## config.mk

```make
export PLATFORM = ihp-sg13g2
export DESIGN_NAME = nibble_pack8_flat
export DESIGN_NICKNAME = d
export VERILOG_FILES = /design/src/rtl/nibble_pack8_if.sv /design/src/rtl/nibble_pack8.sv /design/src/flat_wrapper.sv
export SDC_FILE = /design/constraint.sdc
export NUM_CORES = 1
export LEC_CHECK = 0
export BUFFER_PORTS_ARGS = -buffer_cell sg13g2_buf_2
export CAP_MARGIN = 15
export CORE_UTILIZATION = 56
export CTS_BUF_LIST = sg13g2_buf_2 sg13g2_buf_4 sg13g2_buf_8
export DETAILED_ROUTE_END_ITERATION = 12
export HOLD_SLACK_MARGIN = 0.1
export PLACE_DENSITY = 0.83
export RECOVER_POWER = 100
export SKIP_LAST_GASP = 1
export SLEW_MARGIN = 20
export SYNTH_ARGS = -nofsm -noshare
export SYNTH_HDL_FRONTEND = slang
export SYNTH_SLANG_ARGS = --single-unit
```

## constraint.sdc

```tcl
create_clock -name clk -period 1.21 [get_ports clk]
set_input_delay 0 -clock clk [delete_from_list [all_inputs] [get_ports clk]]
set_output_delay 0 -clock clk [all_outputs]
set_load 0.05 [all_outputs]
```

## src/rtl/nibble_pack8_if.sv

```systemverilog
// ---------------------------------------------------------------------------
// nibble_pack8_if : nibble-in / word-out handshake bundle for nibble_pack8
// Revision 1.0
// ---------------------------------------------------------------------------
`default_nettype none

interface nibble_pack8_if #(
  parameter int NIB_W = 4,
  parameter int NIBS  = 8
);
  localparam int IDX_W  = $clog2(NIBS);
  localparam int CNT_W  = $clog2(NIBS + 1);
  localparam int DATA_W = NIB_W * NIBS;

  logic [NIB_W-1:0]  in_nib;
  logic              in_valid;
  logic              in_last;
  logic              in_ready;
  logic [DATA_W-1:0] dataout;
  logic [CNT_W-1:0]  out_count;
  logic              out_valid;
  logic              out_ready;
  logic [IDX_W-1:0]  wr_idx;

  // Driven by whoever feeds nibbles in and drains words out.
  modport master (
    output in_nib, in_valid, in_last, out_ready,
    input  in_ready, dataout, out_count, out_valid, wr_idx
  );

  modport slave (
    input  in_nib, in_valid, in_last, out_ready,
    output in_ready, dataout, out_count, out_valid, wr_idx
  );
endinterface

`default_nettype wire

```

## src/rtl/nibble_pack8.sv

```systemverilog
// ---------------------------------------------------------------------------
// nibble_pack8 : packs a serial nibble stream into 32-bit words, slot k at [4k+3:4k]
// Revision 1.0
// ---------------------------------------------------------------------------
`default_nettype none

module nibble_pack8 #(
  parameter int NIB_W = 4,
  parameter int NIBS  = 8
) (
  input  logic clk,
  input  logic rst,
  nibble_pack8_if.slave bus
);
  localparam int IDX_W  = $clog2(NIBS);
  localparam int CNT_W  = $clog2(NIBS + 1);
  localparam int DATA_W = NIB_W * NIBS;
  localparam logic [IDX_W-1:0] LAST_IDX = IDX_W'(NIBS - 1);

  typedef enum logic [0:0] {
    FILL = 1'b0,
    HOLD = 1'b1
  } state_t;

  state_t            state_q;
  logic [DATA_W-1:0] data_q;
  logic [CNT_W-1:0]  count_q;
  logic              valid_q;
  logic [IDX_W-1:0]  wr_idx_q;

  logic              in_ready;
  logic              in_acc;
  logic [DATA_W-1:0] first_word;
  logic [CNT_W-1:0]  fill_count;

  // In HOLD a nibble may only enter on the same edge the held word leaves.
  assign in_ready   = (state_q == FILL) || bus.out_ready;
  assign in_acc     = bus.in_valid && in_ready;
  assign first_word = {{(DATA_W - NIB_W){1'b0}}, bus.in_nib};
  assign fill_count = {{(CNT_W - IDX_W){1'b0}}, wr_idx_q} + CNT_W'(1);

  always_ff @(posedge clk) begin
    if (rst) begin
      state_q  <= FILL;
      data_q   <= '0;
      count_q  <= '0;
      valid_q  <= 1'b0;
      wr_idx_q <= '0;
    end else begin
      case (state_q)
        FILL: begin
          if (in_acc) begin
            // Slot 0 of a new word wipes the rest so short words read zero-padded.
            if (wr_idx_q == '0) begin
              data_q <= first_word;
            end else begin
              data_q[wr_idx_q*NIB_W +: NIB_W] <= bus.in_nib;
            end
            if (bus.in_last || (wr_idx_q == LAST_IDX)) begin
              count_q  <= fill_count;
              valid_q  <= 1'b1;
              state_q  <= HOLD;
              wr_idx_q <= '0;
            end else begin
              wr_idx_q <= wr_idx_q + IDX_W'(1);
            end
          end
        end
        HOLD: begin
          if (bus.out_ready) begin
            if (bus.in_valid) begin
              data_q <= first_word;
              if (bus.in_last) begin
                count_q <= CNT_W'(1);
              end else begin
                state_q  <= FILL;
                valid_q  <= 1'b0;
                wr_idx_q <= IDX_W'(1);
              end
            end else begin
              state_q <= FILL;
              valid_q <= 1'b0;
            end
          end
        end
        default: begin
          state_q <= FILL;
          valid_q <= 1'b0;
        end
      endcase
    end
  end

  assign bus.in_ready  = in_ready;
  assign bus.dataout   = data_q;
  assign bus.out_count = count_q;
  assign bus.out_valid = valid_q;
  assign bus.wr_idx    = wr_idx_q;

endmodule

`default_nettype wire

```

## src/flat_wrapper.sv

```systemverilog
// flat-port wrapper written by rule: the top's interface ports become plain ports
module nibble_pack8_flat 
#(
  parameter int NIB_W = 4,
  parameter int NIBS  = 8
)
  (clk, rst, bus_in_nib, bus_in_valid, bus_in_last, bus_out_ready, bus_in_ready, bus_dataout, bus_out_count, bus_out_valid, bus_wr_idx);
  nibble_pack8_if #(.NIB_W(NIB_W), .NIBS(NIBS)) bus_i ();
  input  logic clk;
  input  logic rst;
  input wire logic [$bits(bus_i.in_nib)-1:0] bus_in_nib;
  input wire logic [$bits(bus_i.in_valid)-1:0] bus_in_valid;
  input wire logic [$bits(bus_i.in_last)-1:0] bus_in_last;
  input wire logic [$bits(bus_i.out_ready)-1:0] bus_out_ready;
  output wire logic [$bits(bus_i.in_ready)-1:0] bus_in_ready;
  output wire logic [$bits(bus_i.dataout)-1:0] bus_dataout;
  output wire logic [$bits(bus_i.out_count)-1:0] bus_out_count;
  output wire logic [$bits(bus_i.out_valid)-1:0] bus_out_valid;
  output wire logic [$bits(bus_i.wr_idx)-1:0] bus_wr_idx;
  assign bus_i.in_nib = bus_in_nib;
  assign bus_i.in_valid = bus_in_valid;
  assign bus_i.in_last = bus_in_last;
  assign bus_i.out_ready = bus_out_ready;
  assign bus_in_ready = bus_i.in_ready;
  assign bus_dataout = bus_i.dataout;
  assign bus_out_count = bus_i.out_count;
  assign bus_out_valid = bus_i.out_valid;
  assign bus_wr_idx = bus_i.wr_idx;
  nibble_pack8 #(.NIB_W(NIB_W), .NIBS(NIBS)) u_core (.clk(clk), .rst(rst), .bus(bus_i));
endmodule
```

==> flow_metrics.env, run 1 <==
export IMPL_synth_top_area_share_pct=50.0
export IMPL_drc=0
export IMPL_drv_fanout=0
export IMPL_via_count=2039
export IMPL_cts_tree="built"
export IMPL_io_buffers=49
export IMPL_whs_ns=0.125
export IMPL_leakagePower_nw=148
export IMPL_total_power_mw=2.75
export IMPL_grt_pass1_vias=2009
export IMPL_route_metal3_wl_mm=3.41
export IMPL_max_clock_freq_mhz=898
export IMPL_ant_nets=0
export IMPL_clkLatencyLatePin_ns=0.23
export IMPL_syn_inst=239
export IMPL_hp_class="input port to flip-flop"
export IMPL_htree_levels=3
export IMPL_grt_antenna_before_repair=0
export IMPL_cp_required_ns=1.30
export IMPL_fillers=369
export IMPL_wirelength_mm=7.83
export IMPL_utilization_pct=70.2
export IMPL_cp_slowest_cell="dfrbpq_1"
export IMPL_yosysWarningCount=1
export IMPL_die_h_um=120
export IMPL_final_max_slew_viol_count=0
export IMPL_skew_ns=0.00447
export IMPL_critPathMaxStageDelay_ns=0.25
export IMPL_maxSlewHeadroom_pct=88.5
export IMPL_tns_ns=0
export IMPL_hpwl_mm=6.10
export IMPL_rows=22
export IMPL_setup_ws_ns=0.0969
export IMPL_crit_family="buffers and inverters"
export IMPL_root_buffer="buf_4"
export IMPL_final_nets=360
export IMPL_clockBufferDepth=2
export IMPL_crit_chain="buf_1, nor4_1, o21ai_1, buf_1, nand3b_1, o21ai_1"
export IMPL_place_ws_ns=0.101
export IMPL_final_cells=356
export IMPL_worst_path_buf_inv=2
export IMPL_die_x_um=120
export IMPL_place_congestion=0.498
export IMPL_hold_viol=0
export IMPL_drt_iter0_drc=107
export IMPL_firstDrtPassIters=4
export IMPL_critPathKind="flip-flop to flip-flop"
export IMPL_grt_pass1_wl_mm=12.5
export IMPL_ir_drop_uv=4080
export IMPL_via_per_inst=5.73
export IMPL_min_period_over_period_pct=92.0
export IMPL_crit_arrival_ns=1.21
export IMPL_tap_cells=0
export IMPL_cp_end_kind="flip-flop"
export IMPL_rsz0062_at_grt="no"
export IMPL_wl_metal4_um=361
export IMPL_area_growth_pct=22.1
export IMPL_final_cell_area_um2=4900
export IMPL_path_max_fanout=8
export IMPL_antenna_cells=0
export IMPL_avgRoutedWirePerCell_um=22.0
export IMPL_ys_seq_area_share_pct=50.0
export IMPL_ys_seq_elements=41
export IMPL_io_pins=50
export IMPL_cts_clk_slew_worst_paths_ns=0.05
export IMPL_maxCapViolCount=0
export IMPL_drive_above_1_share_pct=8.71
export IMPL_grt_total_usage_pct=7.92
export IMPL_period_needed_ns=1.11
export IMPL_status="finished, final reports clean"
export IMPL_start_util_pct=57.5
export IMPL_synth_distinct_cells=32
export IMPL_wirelength_metal2_mm=4.05
export IMPL_netlist_area_um2=4010
export IMPL_worstMarginPinSlew_ns=0.290
export IMPL_dp_cells=331
export IMPL_coreArea_um2=6990
export IMPL_grt_start_max_net_pins=9
export IMPL_die_area_um2=14300
export IMPL_power_density_nw_per_um2=560
export IMPL_startpoint_type="flip-flop"
export IMPL_avgSynthCellArea_um2=16.8
export IMPL_placed_area_um2=4660
export IMPL_synth_top_area_cell="dfrbpq_1"
export IMPL_cts_sinks=41
export IMPL_numCtsBuffers=9
export IMPL_report_final_setup_viol=0
export IMPL_overflow=0
export IMPL_synth_area_leaders="dfrbpq_1 50%, mux2_1 5.0%, o21ai_1 4.7%"
-- worst register-to-register path: cells and delay by family, from the launching register on --
kind / cells / stage delay, ns
compound gates: 2 / 0.16
simple gates: 2 / 0.22
flops: 1 / 0.25
buf+inv: 2 / 0.36
-- kinds of logic after synthesis --
kind of cell	share of synthesized area (%)
AOI/OAI and AO/OA	12.7
DFF	50.0
and+or+nand+nor	23.3
other	0.181
muxes	4.97
xor gates and xnor gates	1.45
buffers and inverters	7.37
-- worst paths after layout --
| check | from | endpoint | slack (ns) | depth (start not counted) |
|---|---|---|---|---|
| hold reg to reg | u_core.bus.dataout[1] | u_core.bus.dataout[1] | 0.30 | 2 |
| setup reg to reg | u_core.bus.wr_idx[2] | u_core.bus.dataout[3] | 0.1 | 6 |
| hold / removal | bus_in_valid | u_core.bus.out_count[0] | 0.13 | 4 |
| setup / recovery | u_core.bus.wr_idx[2] | u_core.bus.dataout[3] | 0.1 | 6 |
-- placed cells by master (no fill, tap or decap), drive strengths merged --
| cell | Yosys | final |
|---|---|---|
| a21o | 5 | 5 |
| a21oi | 22 | 22 |
| a221oi | 2 | 2 |
| a22oi | 1 | 1 |
| and2 | 4 | 4 |
| and3 | 1 | 1 |
| and4 | 2 | 2 |
| buf | 18 | 81 |
| dfrbpq | 41 | 41 |
| dlygate4sd3 | 0 | 7 |
| inv | 9 | 16 |
| mux2 | 11 | 11 |
| nand2 | 23 | 23 |
| nand2b | 5 | 5 |
| nand3 | 10 | 10 |
| nand3b | 2 | 2 |
| nand4 | 4 | 4 |
| nor2 | 15 | 15 |
| nor2b | 18 | 18 |
| nor3 | 12 | 12 |
| nor4 | 7 | 7 |
| o21ai | 21 | 21 |
| or3 | 1 | 1 |
| tiehi | 1 | 41 |
| xnor2 | 2 | 2 |
| xor2 | 2 | 2 |
-- report_power, final --
part	internal, mW	total (mW)	switching, mW
Sequential	1.86	1.87	0.0102
Clock	0.291	0.614	0.323
Combinational	0.0887	0.265	0.176
-- sequential cells by signal, summed over array words and instances (netlist names) --
register and count:
u_core.bus.out_valid 1, u_core.bus.out_count 4, u_core.bus.wr_idx 3, u_core.bus.dataout 32
u_core.state_q 1
-- synth_stat cells --
| master | instances |
|---|---|
| and3_1 | 1 |
| nand2_1 | 23 |
| inv_2 | 2 |
| nand3b_1 | 2 |
| or3_1 | 1 |
| a21o_1 | 5 |
| buf_2 | 4 |
| nand4_1 | 4 |
| nor4_1 | 7 |
| and2_1 | 4 |
| buf_1 | 7 |
| buf_8 | 6 |
| nand2b_2 | 2 |
| and4_1 | 2 |
| nand3_1 | 10 |
| o21ai_1 | 21 |
| a221oi_1 | 2 |
| a22oi_1 | 1 |
| nor2_2 | 1 |
| dfrbpq_1 | 41 |
| nor3_1 | 12 |
| tiehi | 1 |
| nor2b_1 | 18 |
| mux2_1 | 11 |
| buf_4 | 1 |
| nor2_1 | 14 |
| xnor2_1 | 2 |
| inv_1 | 7 |
| xor2_1 | 2 |
| a21oi_1 | 19 |
| a21oi_2 | 3 |
| nand2b_1 | 3 |
-- metal layers --
| metal | track usage, % | vias up | share of wire [%] |
|---|---|---|---|
| Metal1 | - | 1045 | - |
| Metal2 | 21.0 | 925 | 52 |
| Metal3 | 11.8 | 69 | 44 |
| Metal4 | 0 | 0 | 4.6 |
| Metal5 | 0 | - | 0 |
-- layout make-up --
cell class	count	area, um^2	area share [%]
tie cells	41	298	6.07
repair buffers	79	660	13.5
flip-flops and latches	41	2010	41.0
multi-input cells	170	1710	35.0
clock inverters	7	38.1	0.777
clock buffers	9	131	2.67
inverters	9	52.6	1.07
-- repair_timing --
item                                    CTS  global route
setup buffers                             0             2
hold buffers                              7             0
hold endpoints to repair                 23             0
resized for setup                         0             1
endpoints found under the setup margin    0             5
Note: power is estimated with default switching activity, not from simulation.
==> run 2, diff against run 1 <==
- RECOVER_POWER: 100 -> default
==> flow_metrics.env, run 2 (same netlist as run 1, synthesis figures left out) <==
export IMPL_start_util_pct=57.5
export IMPL_intPower_mw=2.24
export IMPL_ir_drop_uv=3800
export IMPL_clockBufferDepth=2
export IMPL_wirelength_mm=7.94
export IMPL_switchingPower_mw=0.515
export IMPL_tns_ns=0
export IMPL_crit_arrival_ns=1.23
export IMPL_critPathMaxStageDelay_ns=0.24
export IMPL_path_max_fanout=7
export IMPL_hold_viol=0
export IMPL_ant_nets=0
export IMPL_max_clock_freq_mhz=899
export IMPL_grt_pass1_vias=2009
export IMPL_whs_path_depth=4
export IMPL_coreArea_um2=6990
export IMPL_min_period_over_period_pct=91.9
export IMPL_r2r_slack_ns=0.1
export IMPL_layout_commonest_cell="buf_2"
export IMPL_antenna_cells=0
export IMPL_area_growth_pct=23.9
export IMPL_rsz0062_at_grt="no"
export IMPL_drc=0
export IMPL_startpoint_type="flip-flop"
export IMPL_rows=22
export IMPL_leakagePower_nw=149
export IMPL_grt_antenna_before_repair=0
export IMPL_drv_fanout=0
export IMPL_grt_total_usage_pct=7.92
export IMPL_swShare_pct=18.7
export IMPL_crit_chain="buf_2, nor3_1, o21ai_1, buf_2, nor3_1, a21o_1"
export IMPL_layout_common_cells="53 x buf_2, 41 x dfrbpq_1, 41 x tiehi"
export IMPL_io_buffers=49
export IMPL_maxSlewHeadroom_pct=88.3
export IMPL_hold_path_end="u_core.bus.out_count[0]"
export IMPL_clkLatencyLatePin_ns=0.23
export IMPL_firstDrtPassIters=4
export IMPL_report_final_setup_viol=0
export IMPL_cp_slowest_cell="dfrbpq_1"
export IMPL_cts_sinks=41
export IMPL_avgRoutedWirePerCell_um=22.3
export IMPL_die_x_um=120
export IMPL_cp_required_ns=1.32
export IMPL_p_seq_share_pct=67.7
export IMPL_status="finished, final reports clean"
export IMPL_io_pins=50
export IMPL_htree_levels=3
export IMPL_r2r_start="u_core.bus.wr_idx[1]"
export IMPL_largest_reg_flops=32
export IMPL_grt_pass1_wl_mm=12.5
export IMPL_place_congestion=0.498
export IMPL_whs_ns=0.123
export IMPL_via_per_inst=5.71
export IMPL_worstMarginPinSlew_ns=0.294
export IMPL_critPathKind="flip-flop to flip-flop"
export IMPL_power_density_nw_per_um2=554
export IMPL_cp_end_kind="flip-flop"
export IMPL_reg2reg_to="u_core.bus.dataout[4]"
export IMPL_tap_cells=0
export IMPL_hp_class="input port to flip-flop"
export IMPL_drt_iter0_drc=135
export IMPL_hpwl_mm=6.10
export IMPL_overflow=0
export IMPL_die_h_um=120
export IMPL_final_max_slew_viol_count=0
export IMPL_numCtsBuffers=9
export IMPL_drive_above_1_share_pct=19.9
export IMPL_via_count=2034
export IMPL_rr_worst_depth=6
export IMPL_maxCapViolCount=0
export IMPL_cts_tree="built"
export IMPL_period_needed_ns=1.11
export IMPL_grt_start_max_net_pins=9
export IMPL_pwr_share_clk_pct=22.5
export IMPL_p_comb_share_pct=9.8
export IMPL_worstHoldStart="bus_in_valid"
export IMPL_root_buffer="buf_4"
export IMPL_die_area_um2=14300
export IMPL_fillers=352
export IMPL_skew_ns=0.00567
export IMPL_cts_clk_slew_worst_paths_ns=0.04
export IMPL_utilization_pct=71.2
export IMPL_final_nets=360
## run 2: what timing repair did
| action | in CTS | in global routing |
|---|---|---|
| hold buffers | 7 | 0 |
| gates resized for setup | 0 | 1 |
| setup buffers | 0 | 2 |
| endpoints found under the setup margin | 0 | 5 |
| hold endpoints to repair | 23 | 0 |
## run 2: per-layer routing
metal	global-route usage, %	up-vias	wire [um]
Metal5	0	-	0
Metal4	0	0	323
Metal1	-	1045	-
Metal3	11.8	67	3430
Metal2	21.0	922	4190
## run 2: per-stage QoR
stage          total power [mW]  cells  setup WS (ns)  instance area [um^2]
2_1_floorplan              2.08    279         0.0799                  4300
3_3_place_gp               2.13    331          0.142                  4660
3_5_place_dp               2.14    331          0.101                  4660
4_1_cts                    2.76    354         0.0836                  4940
5_1_grt                    2.84    356        0.00538                  4970
6_report                   2.76    356         0.0975                  4970
## run 2: layout make-up
class | instances | area [um^2] | share of cell area, %
clock inverters | 7 | 38.1 | 0.766
repair buffers | 79 | 733 | 14.7
multi-input cells | 170 | 1710 | 34.4
flip-flops and latches | 41 | 2010 | 40.4
clock buffers | 9 | 131 | 2.63
tie cells | 41 | 298 | 5.98
inverters | 9 | 52.6 | 1.06
## run 2: worst max-delay path by stage
stage / startpoint / end / slack (ns) / cells after the start
floorplan: u_core.bus.wr_idx[2] / u_core.bus.dataout[24] / 0.08 / 5
global placement: u_core.bus.wr_idx[2] / u_core.bus.dataout[3] / 0.14 / 6
detailed placement: u_core.bus.wr_idx[1] / u_core.bus.dataout[4] / 0.10 / 5
CTS: u_core.state_q / u_core.bus.dataout[4] / 0.08 / 5
global route: u_core.bus.wr_idx[1] / u_core.bus.dataout[4] / 0.005 / 6
finish: u_core.bus.wr_idx[1] / u_core.bus.dataout[4] / 0.1 / 6
## run 2: critical path: cells and delay by family (launching register included)
| kind | cells | cell delay [ns] |
|---|---|---|
| AO/OA/AOI/OAI | 2 | 0.23 |
| AND/OR/NAND/NOR | 2 | 0.26 |
| buffers and inverters | 2 | 0.27 |
| flip-flops | 1 | 0.24 |
## run 2: power by group through the flow
| stage | registers, mW | logic [mW] | clock network (mW) |
|---|---|---|---|
| after floorplan | 1.93 | 0.155 | 0 |
| after global placement | 1.89 | 0.243 | 0 |
| after detailed placement | 1.89 | 0.248 | 0 |
| after CTS | 1.87 | 0.262 | 0.629 |
| after global routing | 1.87 | 0.294 | 0.680 |
| final | 1.87 | 0.270 | 0.619 |
==> run 3, diff against run 2 <==
- CORE_UTILIZATION: 56 -> 61
- PLACE_DENSITY: 0.83 -> 0.89
- clock period: 1.21 -> 1.43 ns (I/O delays scaled with it)
==> flow_metrics.env, run 3 (same netlist as run 1, synthesis figures left out) <==
export IMPL_path_max_fanout=8
export IMPL_min_period_over_period_pct=87.2
export IMPL_cts_clk_slew_worst_paths_ns=0.05
export IMPL_rsz0062_at_grt="no"
export IMPL_ant_nets=0
export IMPL_place_congestion=0.500
export IMPL_grt_pass1_wl_mm=12.4
export IMPL_cts_sinks=41
export IMPL_area_growth_pct=22.9
export IMPL_root_buffer="buf_4"
export IMPL_drc=0
export IMPL_start_util_pct=62.7
export IMPL_die_area_um2=13500
export IMPL_wl_metal4_um=176
export IMPL_critPathKind="flip-flop to flip-flop"
export IMPL_io_buffers=49
export IMPL_startpoint_type="flip-flop"
export IMPL_final_max_slew_viol_count=0
export IMPL_via_count=1940
export IMPL_overflow=0
export IMPL_tap_cells=0
export IMPL_crit_top_cell="o21ai_1"
export IMPL_die_h_um=116
export IMPL_drv_fanout=0
export IMPL_place_ws_ns=0.246
export IMPL_rows=21
export IMPL_fillers=287
export IMPL_final_nets=357
export IMPL_report_final_setup_viol=0
export IMPL_hp_class="input port to flip-flop"
export IMPL_seqCellArea_um2=2010
export IMPL_route_metal3_wl_mm=3.19
export IMPL_largest_reg_flops=32
export IMPL_r2r_slack_ns=0.18
export IMPL_grt_antenna_before_repair=0
export IMPL_via_per_inst=5.50
export IMPL_hold_viol=0
export IMPL_die_x_um=116
export IMPL_drt_iter0_drc=99
export IMPL_grt_pass1_vias=1981
export IMPL_clockBufferDepth=2
export IMPL_setup_ws_ns=0.184
export IMPL_max_clock_freq_mhz=802
export IMPL_drive_above_1_share_pct=18.7
export IMPL_power_density_nw_per_um2=469
export IMPL_wirelength_metal2_mm=4.20
export IMPL_cts_tree="built"
export IMPL_period_needed_ns=1.25
export IMPL_critPathMaxStageDelay_ns=0.34
export IMPL_io_pins=50
export IMPL_maxSlewHeadroom_pct=83.7
export IMPL_crit_chain="buf_1, nor4_1, o21ai_1, nand3_1, o21ai_1"
export IMPL_avgRoutedWirePerCell_um=21.4
export IMPL_worstMarginPinSlew_ns=0.408
export IMPL_numCtsBuffers=9
export IMPL_maxCapViolCount=0
export IMPL_crit_arrival_ns=1.34
export IMPL_cp_slowest_cell="o21ai_1"
export IMPL_leakagePower_nw=117
export IMPL_layout_commonest_cell="buf_2"
export IMPL_skew_ns=0.00598
export IMPL_tns_ns=0
export IMPL_cp_end_kind="flip-flop"
export IMPL_hpwl_mm=6.00
export IMPL_multi_input_area_um2=1700
export IMPL_layout_common_cells="49 x buf_2, 41 x dfrbpq_1, 41 x tiehi"
export IMPL_clkLatencyLatePin_ns=0.23
export IMPL_grt_start_max_net_pins=9
export IMPL_wirelength_mm=7.57
export IMPL_ir_drop_uv=3310
export IMPL_status="finished, final reports clean"
export IMPL_antenna_cells=0
export IMPL_htree_levels=3
export IMPL_cp_required_ns=1.52
export IMPL_top_layer_used="Metal5"
export IMPL_coreArea_um2=6400
export IMPL_grt_total_usage_pct=8.04
export IMPL_firstDrtPassIters=4
## run 3: changes by cell type in the layout (fill, tap and decap cells not counted)
cell and delta:
nor4_1 +1, buf_2 -4, nor4_2 -1, buf_1 +1
## run 3: final timing paths
check / to / startpoint / cells after the start
setup / recovery: u_core.bus.dataout[0] / u_core.bus.wr_idx[1] / 5
hold / removal: u_core.state_q / bus_in_valid / 4
setup reg to reg: u_core.bus.dataout[0] / u_core.bus.wr_idx[1] / 5
hold reg to reg: u_core.bus.out_valid / u_core.bus.out_valid / 2
## run 3: power breakdown
| part | internal, mW | switching, mW |
|---|---|---|
| registers | 1.57 | 0.00809 |
| logic | 0.0752 | 0.147 |
| clock network | 0.246 | 0.264 |
## run 3: critical path, delay by kind of cell (launching register included)
kind,cells,cell delay [ns]
flops,1,0.26
simple gates,2,0.26
buf+inv,1,0.18
compound gates,2,0.41
## run 3: area by class of cell
| cell class | count | share of cell area, % |
|---|---|---|
| Timing Repair Buffer | 76 | 14.3 |
| Inverter | 9 | 1.07 |
| Sequential cell | 41 | 40.7 |
| Multi-Input combinational cell | 170 | 34.5 |
| Clock inverter | 7 | 0.772 |
| Tie cell | 41 | 6.03 |
| Clock buffer | 9 | 2.65 |
## run 3: routing by layer
metal | global-route usage, % | up-vias
Metal1 | - | 1040
Metal5 | 0 | -
Metal2 | 22.1 | 856
Metal3 | 11.5 | 42
Metal4 | 0 | 2
## run 3: metrics by stage
step	cell area, um^2	total power [mW]	utilization, %	hold slack [ns]	instances
after floorplan	4300	1.76	-	0.0956	279
after global placement	4650	1.80	72.6	0.197	330
after detailed placement	4650	1.81	72.6	0.202	330
after CTS	4930	2.32	77.1	0.149	353
after global routing	4930	2.39	77.1	0.179	353
final	4930	2.31	77.1	0.156	353
## run 3: repair_timing
action	4_1_cts	5_1_grt
hold endpoints to repair	24	0
setup buffers	0	0
resized for setup	0	0
hold buffers	7	0
